[src/rtl/sat_counter32.sv]
// 32-bit statistics counter: adds 0..32 per cycle, clamps at all-ones,
// synchronous clear has priority over the increment.
module sat_counter32 (
  input  logic        clk,
  input  logic        aresetn,
  input  logic        clear,
  input  logic [5:0]  inc,
  output logic [31:0] count
);

  logic [32:0] sum;

  assign sum = {1'b0, count} + {27'd0, inc};

  always_ff @(posedge clk) begin
    if (!aresetn) begin
      count <= '0;
    end else if (clear) begin
      count <= '0;
    end else if (sum[32]) begin
      count <= '1;
    end else begin
      count <= sum[31:0];
    end
  end

endmodule

[config.mk]
export PLATFORM = asap7
export DESIGN_NAME = sat_counter32
export DESIGN_NICKNAME = d
export VERILOG_FILES = /design/src/rtl/sat_counter32.sv
export SDC_FILE = /design/constraint.sdc
export NUM_CORES = 1
export LEC_CHECK = 0
export ABC_AREA = 0
export BUFFER_PORTS_ARGS = -buffer_cell BUFx2_ASAP7_75t_R
export CAP_MARGIN = 20
export CORE_UTILIZATION = 45
export CORNER = TC
export CTS_CLUSTER_DIAMETER = 10
export CTS_CLUSTER_SIZE = 14
export DETAILED_ROUTE_END_ITERATION = 8
export GPL_TIMING_DRIVEN = 0
export PLACE_DENSITY = 0.79
export SLEW_MARGIN = 20
export SYNTH_ARGS = -nofsm -noshare
export SYNTH_HDL_FRONTEND = slang
export SYNTH_SLANG_ARGS = --single-unit
[constraint.sdc]
# times in ps, capacitances in fF
create_clock -name clk -period 800 [get_ports clk]
set_input_delay 200 -clock clk [delete_from_list [all_inputs] [get_ports clk]]
set_output_delay 200 -clock clk [all_outputs]
set_load 0.5 [all_outputs]
==> metrics.txt, run 1 <==
worst-path fanout max=10; PwrDens=2540 nW/µm²; FP Rows=30; die area=106 µm²; # IOs=just over 40; clk sinks=32; CTS H-Tree Depth=2; synthesized instance count=roughly 260; hold path start=count[31]$_SDFF_PP0_; synth-to-layout area growth=17.4%; Num CTS Buffers=5; biggest regs=count: 32 flops; Slew Viols, Final=0; WP buf/inv=3; Hold Vio Cnt, Final=0; outcome=completed; setup TNS=0 ps; Area contributors post-synth=DFFHQNx1 (30%), OR4x1 (7.3%), INVx1 (5.2%); first-pass GRT wire length=991 µm; postcts setup bufs=0; global placer's final weighted congestion=between 0.5 and 0.6; CP cell instances=BUFx2, NAND2x1, FAx1, MAJx2, OA211x2, BUFx3, OA21x2, BUFx3, OR5x1, OA211x2; pin count of the biggest net entering global routing=11; 1st-iter DRT viols=26; worst hold path class=reg2reg; deepest clock path buffer count=2; register area=a little over 9 µm²; final WL=590 µm; setup ws final=353 ps; Yosys top cell by area=DFFHQNx1; area of the multi-input gates=18.4 µm²; filler cell count=~370; clock transition at the registers of the reported paths=between 30 and 40 ps; crit path DAT=between 400 and 500 ps; synthesized area=between 30 and 40 µm²; sequential area share after synthesis=30.2%; TritonCTS clock tree=done; grt total ovfl=0; Synthesis Warnings=1; Ant. Diodes=0; critical path endpoint category=flop; WS Path Type=in2reg; proportion of layout cells with a drive suffix above 1=40.8%; routed vias/inst=6.53; hold buffer count at cts=0; PortBufs=40; synth unique cells=39; Critical R2R Launch=count[0]$_SDFF_PP0_; Starting Density=46.2%; worst endpoint required time=848 ps; wire length per cell=1.62 µm; root buffer cell=BUFx2; CP delay by family, top=compound AO/OA/AOI/OAI gates; ys async rst share=0%; fin nets=approximately 310; drc violations=0; synthesized area per cell=between 0.1 and 0.15 µm²; Die Y=around 10 µm; headroom to the max-slew limit=78.6%; Max stage delay cell, worst path=OR5x1; vias in the first global route=2,286; Setup Slack @ Placement=about 300 ps; RSZ-0062 raised after global routing=no; post-route antenna net violation count=0; GRT Resource Usage Total=6.94%; syn_nets=266; Tcrit/Tclk final=a little under three fifths; worst-margin pin slew=68.5 ps; DR vias=around 2,400; clk_skew=roughly 5.7 ps; Setup-failing EPs final=0; Max IR drop VDD=~0.00070 V; final instance area=roughly 36 µm²; static leakage=approximately 34 nW; Setup crit start=inc[0]; share of the synthesized area in the top cell type=30.2%; Clock Latency Late Sink=approximately 52 ps; Largest Register=count; Tmin final=~450 ps; first drt pass iteration count=4; FMAX=roughly 2200 MHz; Synth top cells by count=INVx1 (37), DFFHQNx1 (32), OR4x1 (22); top-count cell post-synth=INVx1; Resize count post-CTS=0; DPL Wire Length=between 400 and 500 µm; Max Cap Violations=0; Largest register FFs=32; flops & latches, synth=32; dominant synthesized flop cell=DFFHQNx1; Largest stage delay, worst path=~46 ps; Placed Area=roughly 36 µm²; Std-Cell Core Area=around 67 µm²; CP Launch Type=input pin; chip width=just over 10 µm
## cell usage in the layout, fill, tap and decap left out, drive strengths merged
cell type / count
MAJ: 1
AOI21: 1
FA: 1
OA21: 14
AO21: 10
OR2: 6
AO22: 1
NAND2: 10
BUF: 64
OR5: 7
NOR2: 11
AO31: 1
AOI22: 2
DFFHQN: 32
XNOR2: 12
AOI211: 2
OAI22: 1
AO211: 1
AND4: 6
XOR2: 2
OR4: 23
AND5: 1
OAI21: 11
AND2: 6
OA211: 11
INV: 41
NOR3: 2
OA33: 1
OR3: 10
AND3: 13
## where the power goes
part / switching (W) / internal, W
Combinational: 0.00000647 / 0.00000701
Sequential: 0.000000895 / 0.0000480
Clock: 0.0000165 / 0.0000133
## worst reg2reg max path, stage delays in order (launching register included)
cell	delay (ps)
DFFHQNx1	62
INVx1	18
NAND2x1	20
FAx1	32
MAJx2	37
OA211x2	31
BUFx3	25
OA21x2	27
BUFx3	26
OR5x1	47
OA211x2	36
## kinds of logic after synthesis
group / share of synthesized area (%)
simple gates: 29.9
fa+ha+maj: 1.08
compound gates: 21.1
xor+xnor: 7.35
buf+inv: 10.5
flops: 30.2
## cell type report
type / count / area share, %
Tap cell: 60 / 4.82
Sequential cell: 32 / 25.7
Clock inverter: 1 / 0.201
Inverter: 40 / 4.94
Multi-Input combinational cell: 167 / 50.6
Timing Repair Buffer: 40 / 8.03
Buffer: 17 / 3.97
Clock buffer: 7 / 1.77
## worst paths after layout
check / endpoint / slack (ps) / cells past startpoint
max: count[14]$_SDFF_PP0_ / 353 / 10
min reg2reg: count[31]$_SDFF_PP0_ / 56 / 1
max reg2reg: count[14]$_SDFF_PP0_ / 438 / 10
min: count[31]$_SDFF_PP0_ / 56 / 1
## per-stage QoR
stage | power, W | hold slack, ps | utilization, % | cells
6_report | 0.0000922 | 55.7 | 54.3 | 364
5_1_grt | 0.0000948 | 58.0 | 54.3 | 364
4_1_cts | 0.0000926 | 56.0 | 54.3 | 364
3_5_place_dp | 0.0000644 | 56.8 | 53.2 | 356
3_3_place_gp | 0.0000643 | 55.9 | 53.2 | 356
2_1_floorplan | 0.0000615 | 54.2 | - | 256
## metal layers
metal  track usage (%)  routed length (µm)  up-vias
M7                   0                   0        -
M6                   0                   0        0
M1                   -                   -      987
M2                15.3                 233     1242
M5                1.99                  16        0
M3                14.0                 283      124
M4                2.51                  57       25
Note: power is estimated with default switching activity, not from simulation.
==> run 2, diff against run 1 <==
PLACE_DENSITY = 0.81   (was 0.79)
clock period = 390 ps   (was 800 ps; I/O delays follow)
==> run 2 against run 1 <==
Against the previous run:
- global-route usage grew 0.071 points
- power grew 100%
- combinational power grew 110%
- sequential share of layout area grew 0.052 points
- via count grew 1.2%
- first-iteration DRC count grew 65%
- final area shrank 0.20%
- hold slack gained 0.95 ps
- sequential power grew 100%
- critical path type is now reg2reg
- largest cell class unchanged
- highest routed layer unchanged
==> metrics.txt, run 2 (synthesized netlist as in run 1, its figures left out) <==
clk_skew=approximately 4.8 ps; final WL=just over 600 µm; crit path DAT=between 400 and 500 ps; post-route antenna net violation count=0; drc violations=0; Tmin final=358 ps; deepest clock path buffer count=2; WL M2=approximately 230 µm; CTS H-Tree Depth=2; setup TNS=0 ps; clock transition at the registers of the reported paths=31 ps; first drt pass iteration count=4; Tcrit/Tclk final=between 90% and 100%; M4 GRT Util=2.51%; RSZ-0062 raised after global routing=no; worst-margin pin slew=between 60 and 70 ps; proportion of layout cells with a drive suffix above 1=40.6%; global placer's final weighted congestion=approximately 0.54; Placed Instances=roughly 360; FP Rows=30; DR WL M4=between 50 and 60 µm; Hold Slack=56.7 ps; Largest register FFs=32; FMAX=about 2800 MHz; worst-path fanout max=10; Ant. Diodes=0; Slew Viols, Final=0; Placed Area=35.6 µm²; PortBufs=40; root buffer cell=BUFx2; CP delay by family, top=compound AO/OA/AOI/OAI gates; WP buf/inv=3; hold path start=count[31]$_SDFF_PP0_; Die Y=between 10 and 15 µm; PwrDens=5150 nW/µm²; GRT Resource Usage Total=between 7 and 8%; most frequent cells in the layout=BUFx2 (55), INVx1 (37), DFFHQNx1 (32); grt total ovfl=0; # IOs=41; Clock Latency Late Sink=51 ps; Resize count post-CTS=0; Critical R2R Launch=count[0]$_SDFF_PP0_; 1st-iter DRT viols=43; clk sinks=32; reg-to-reg slack, setup=roughly 32 ps; Max stage delay cell, worst path=DFFHQNx1; worst hold path class=reg2reg; hold buffer count at cts=0; pin count of the biggest net entering global routing=11; synth-to-layout area growth=17.2%; worst endpoint required time=about 440 ps; M2 usage=15.1%; Largest stage delay, worst path=approximately 61 ps; Setup crit start=count[0]$_SDFF_PP0_; fin nets=313; commonest non-fill, non-tap cell in the layout=BUFx2; wire length per cell=about 1.7 µm; critical path endpoint category=flop; Worst Hold End=count[31]$_SDFF_PP0_; Starting Density=approximately 46%; postcts setup bufs=0; Num CTS Buffers=5; Std-Cell Core Area=roughly 67 µm²; Hold Vio Cnt, Final=0; Max Cap Violations=0; Hold Path Depth=1; die area=between 100 and 150 µm²; final instance area=36.2 µm²; M3 GRT Util=14.4%; Max IR drop VDD=approximately 0.0016 V; headroom to the max-slew limit=between 70% and 80%; worst reg2reg path endpoint=count[14]$_SDFF_PP0_; FF-to-FF path depth=10; DR vias=between 2,000 and 2,500; CP Launch Type=flop; GR peak layer=M2; DPL Wire Length=468 µm; static leakage=about 34 nW; routed vias/inst=approximately 6.6; fin cells=about 360; first-pass GRT wire length=approximately 1000 µm; Setup-failing EPs final=0; outcome=completed; chip width=10.3 µm; biggest regs=count: 32 flops; WS Path Type=reg2reg; TritonCTS clock tree=done; CP cell instances=INVx1, NAND2x1, FAx1, MAJx2, OA211x2, BUFx3, OA21x2, BUFx3, OR5x1, OA211x2; vias in the first global route=2,247; M3 routed WL=between 200 and 300 µm; Largest Register=count
-- run 2: cell types whose count changed in the layout (fill, tap and decap cells not counted) --
cell,change
INVx3,-1
-- run 2: power breakdown --
part	total [W]	internal (W)	leakage [nW]	switching, W
Sequential	0.000100	0.0000984	7.03	0.00000179
Combinational	0.0000277	0.0000144	26.5	0.0000133
Clock	0.0000589	0.0000263	0.716	0.0000326
Total	0.000187	0.000139	34.3	0.0000477
-- run 2: stage by stage --
step,worst slack [ps],utilization [%],total power (W)
floorplan,26.7,-,0.000126
global placement,-7.56,53.2,0.000132
detailed placement,-7.38,53.2,0.000132
CTS,32.6,54.2,0.000187
global route,19.3,54.2,0.000192
finish,31.6,54.2,0.000187
-- run 2: worst max-delay path by stage --
stage,slack (ps),endpoint,cells after the start
2_1_floorplan,27,count[14]$_SDFF_PP0_,9
3_3_place_gp,-8,count[14]$_SDFF_PP0_,10
3_5_place_dp,-7,count[14]$_SDFF_PP0_,10
4_1_cts,33,count[14]$_SDFF_PP0_,10
5_1_grt,19,count[16]$_SDFF_PP0_,10
6_report,32,count[14]$_SDFF_PP0_,10
-- run 2: layout make-up --
| type | instances | area, µm² |
|---|---|---|
| fillers | 380 | 30.7 |
| multi-input cells | 167 | 18.4 |
| flip-flops and latches | 32 | 9.33 |
| repair buffers | 40 | 2.92 |
| inverters | 40 | 1.79 |
| well taps | 60 | 1.75 |
| plain buffers | 17 | 1.44 |
| clock buffers | 7 | 0.642 |
-- run 2: routing by layer --
| metal | vias to the layer above | part of all wire (%) |
|---|---|---|
| M3 | 138 | 49 |
| M5 | 0 | 2.8 |
| M7 | - | 0 |
| M1 | 984 | - |
| M6 | 0 | 0 |
| M2 | 1261 | 39 |
| M4 | 24 | 9.7 |
==> run 3, diff against run 2 <==
CORE_UTILIZATION = 50   (was 45)
PLACE_DENSITY = 0.87   (was 0.81)
RECOVER_POWER = 25   (was not set)
==> run 3 against run 2 <==
Against the previous run:
- highest routed layer unchanged
- maximum frequency fell by 1.8%
- non-clock buffer count unchanged
- register-to-register slack worse by 6 ps
- sequential share of layout area up 0.16 points
- combinational power about the same
- sequential power is essentially flat
- clock skew increased by 0.24 ps
- cell count fell by 1.1%
- first-iteration DRC count increased by 7.0%
- hold slack improved by 0.082 ps
- largest cell class unchanged
- core utilization grew 6.7 points
==> metrics.txt, run 3 (synthesized netlist as in run 1, its figures left out) <==
final core occ=between 60 and 70%; global placer's final weighted congestion=~0.54; Clock Latency Late Sink=about 50 ps; 1st-iter DRT viols=between 40 and 50; Resize count post-CTS=0; first drt pass iteration count=4; M3 routed WL=around 310 µm; Setup-failing EPs final=0; drc violations=0; die area=just under 100 µm²; worst-margin pin slew=approximately 68 ps; grt total ovfl=0; Critical R2R Launch=count[0]$_SDFF_PP0_; Largest register FFs=32; PwrDens=between 5000 and 6000 nW/µm²; Ant. Diodes=0; routed vias/inst=just under 7; worst-path fanout max=10; post-route antenna net violation count=0; fin nets=around 310; FMAX=between 2000 and 3000 MHz; Die Y=~9.9 µm; Tcrit/Tclk final=about 94%; clock transition at the registers of the reported paths=about 31 ps; outcome=completed; commonest non-fill, non-tap cell in the layout=BUFx2; pin count of the biggest net entering global routing=11; proportion of layout cells with a drive suffix above 1=a little over 40%; WL M2=around 230 µm; fin cells=359; biggest regs=count: 32 flops; clk sinks=32; Worst Hold End=count[31]$_SDFF_PP0_; Switching Fraction=about a quarter; PortBufs=40; Hold Slack=56.7 ps; first-pass GRT wire length=between 1000 and 1500 µm; FF-to-FF path depth=10; Slew Viols, Final=0; Comb pwr share=approximately 15%; Psw=roughly 0.000048 W; Clock Power Share=31.5%; Hold Path Depth=1; Seq pwr share=between 50% and 60%; chip width=a little under 10 µm; DR WL M4=approximately 59 µm; wire length per cell=around 1.7 µm; Num CTS Buffers=5; GRT Resource Usage Total=just under 8%; DPL Wire Length=approximately 480 µm; deepest clock path buffer count=2; Hold Vio Cnt, Final=0; CTS H-Tree Depth=2; FP Rows=28; Placed Instances=roughly 350; Std-Cell Core Area=roughly 59 µm²; CP Launch Type=flop; TritonCTS clock tree=done; worst reg2reg path endpoint=count[14]$_SDFF_PP0_; reg-to-reg slack, setup=around 25 ps; vias in the first global route=approximately 2,400; static leakage=approximately 34 nW; hold path start=count[31]$_SDFF_PP0_; RSZ-0062 raised after global routing=no; synth-to-layout area growth=16.4%; worst endpoint required time=approximately 440 ps; root buffer cell=BUFx2; # IOs=between 40 and 50; postcts setup bufs=0; Max Cap Violations=0; worst hold path class=reg2reg; headroom to the max-slew limit=just under 80%; critical path endpoint category=flop; Tmin final=approximately 360 ps; Starting Density=about 52%; WS Path Type=reg2reg; internal power=roughly 0.00014 W; crit path DAT=~410 ps; DR vias=2,439; Max IR drop VDD=roughly 0.0015 V; most frequent cells in the layout=BUFx2 (57), INVx1 (38), DFFHQNx1 (32); clk_skew=5.08 ps; Largest Register=count; final WL=slightly above 600 µm; hold buffer count at cts=0
run 3: changes by cell type in the layout (fill, tap and decap cells not counted):
cell | previous run | this run
BUFx3 | 6 | 5
INVx2 | 3 | 2
BUFx6f | 1 | 0
BUFx2 | 55 | 57
INVx1 | 37 | 38
run 3: power groups by stage:
stage | clock network (W) | logic, W | registers, W
3_3_place_gp | 0 | 0.0000273 | 0.000105
4_1_cts | 0.0000589 | 0.0000278 | 0.000100
2_1_floorplan | 0 | 0.0000218 | 0.000104
5_1_grt | 0.0000618 | 0.0000290 | 0.000100
6_report | 0.0000588 | 0.0000277 | 0.000100
3_5_place_dp | 0 | 0.0000277 | 0.000105
run 3: metal layers:
layer	global-route usage (%)	vias up	part of all wire [%]
M1	-	984	-
M2	16.1	1284	37
M3	17.1	147	51
M4	2.81	24	9.5
M5	2.20	0	2.7
M6	0	0	0
M7	0	-	0
run 3: how the worst max path moves through the flow:
| stage | from | endpoint | cells past startpoint |
|---|---|---|---|
| 6_report | count[0]$_SDFF_PP0_ | count[14]$_SDFF_PP0_ | 10 |
| 5_1_grt | count[0]$_SDFF_PP0_ | count[14]$_SDFF_PP0_ | 10 |
| 4_1_cts | count[0]$_SDFF_PP0_ | count[14]$_SDFF_PP0_ | 10 |
| 3_5_place_dp | inc[0] | count[14]$_SDFF_PP0_ | 10 |
| 3_3_place_gp | inc[0] | count[14]$_SDFF_PP0_ | 10 |
| 2_1_floorplan | inc[0] | count[14]$_SDFF_PP0_ | 9 |
run 3: cell type report:
| cell class | count | area (µm²) |
|---|---|---|
| inverter | 40 | 1.78 |
| sequential | 32 | 9.33 |
| clock buffer | 7 | 0.642 |
| multi-input combinational | 167 | 18.4 |
| buffer | 17 | 1.36 |
| fill | 341 | 23.2 |
| timing repair buffer | 40 | 2.92 |
| tap | 56 | 1.63 |
run 3: critical path: stages, from the launching register on:
cell      delay, ps
DFFHQNx1         62
INVx1            19
NAND2x1          21
FAx1             31
MAJx2            36
OA211x2          31
BUFx3            25
OA21x2           27
BUFx3            26
OR5x1            47
OA211x2          36
run 3: stage by stage:
| stage | setup slack, ps | setup TNS, ps | power (W) | instance area (µm²) |
|---|---|---|---|---|
| global placement | -5.50 | -36.0 | 0.000132 | 35.5 |
| floorplan | 26.7 | 0 | 0.000126 | 30.9 |
| finish | 25.1 | 0 | 0.000187 | 36.0 |
| detailed placement | -8.74 | -80.6 | 0.000132 | 35.5 |
| CTS | 25.2 | 0 | 0.000187 | 36.1 |
| global route | 14.7 | 0 | 0.000191 | 36.0 |
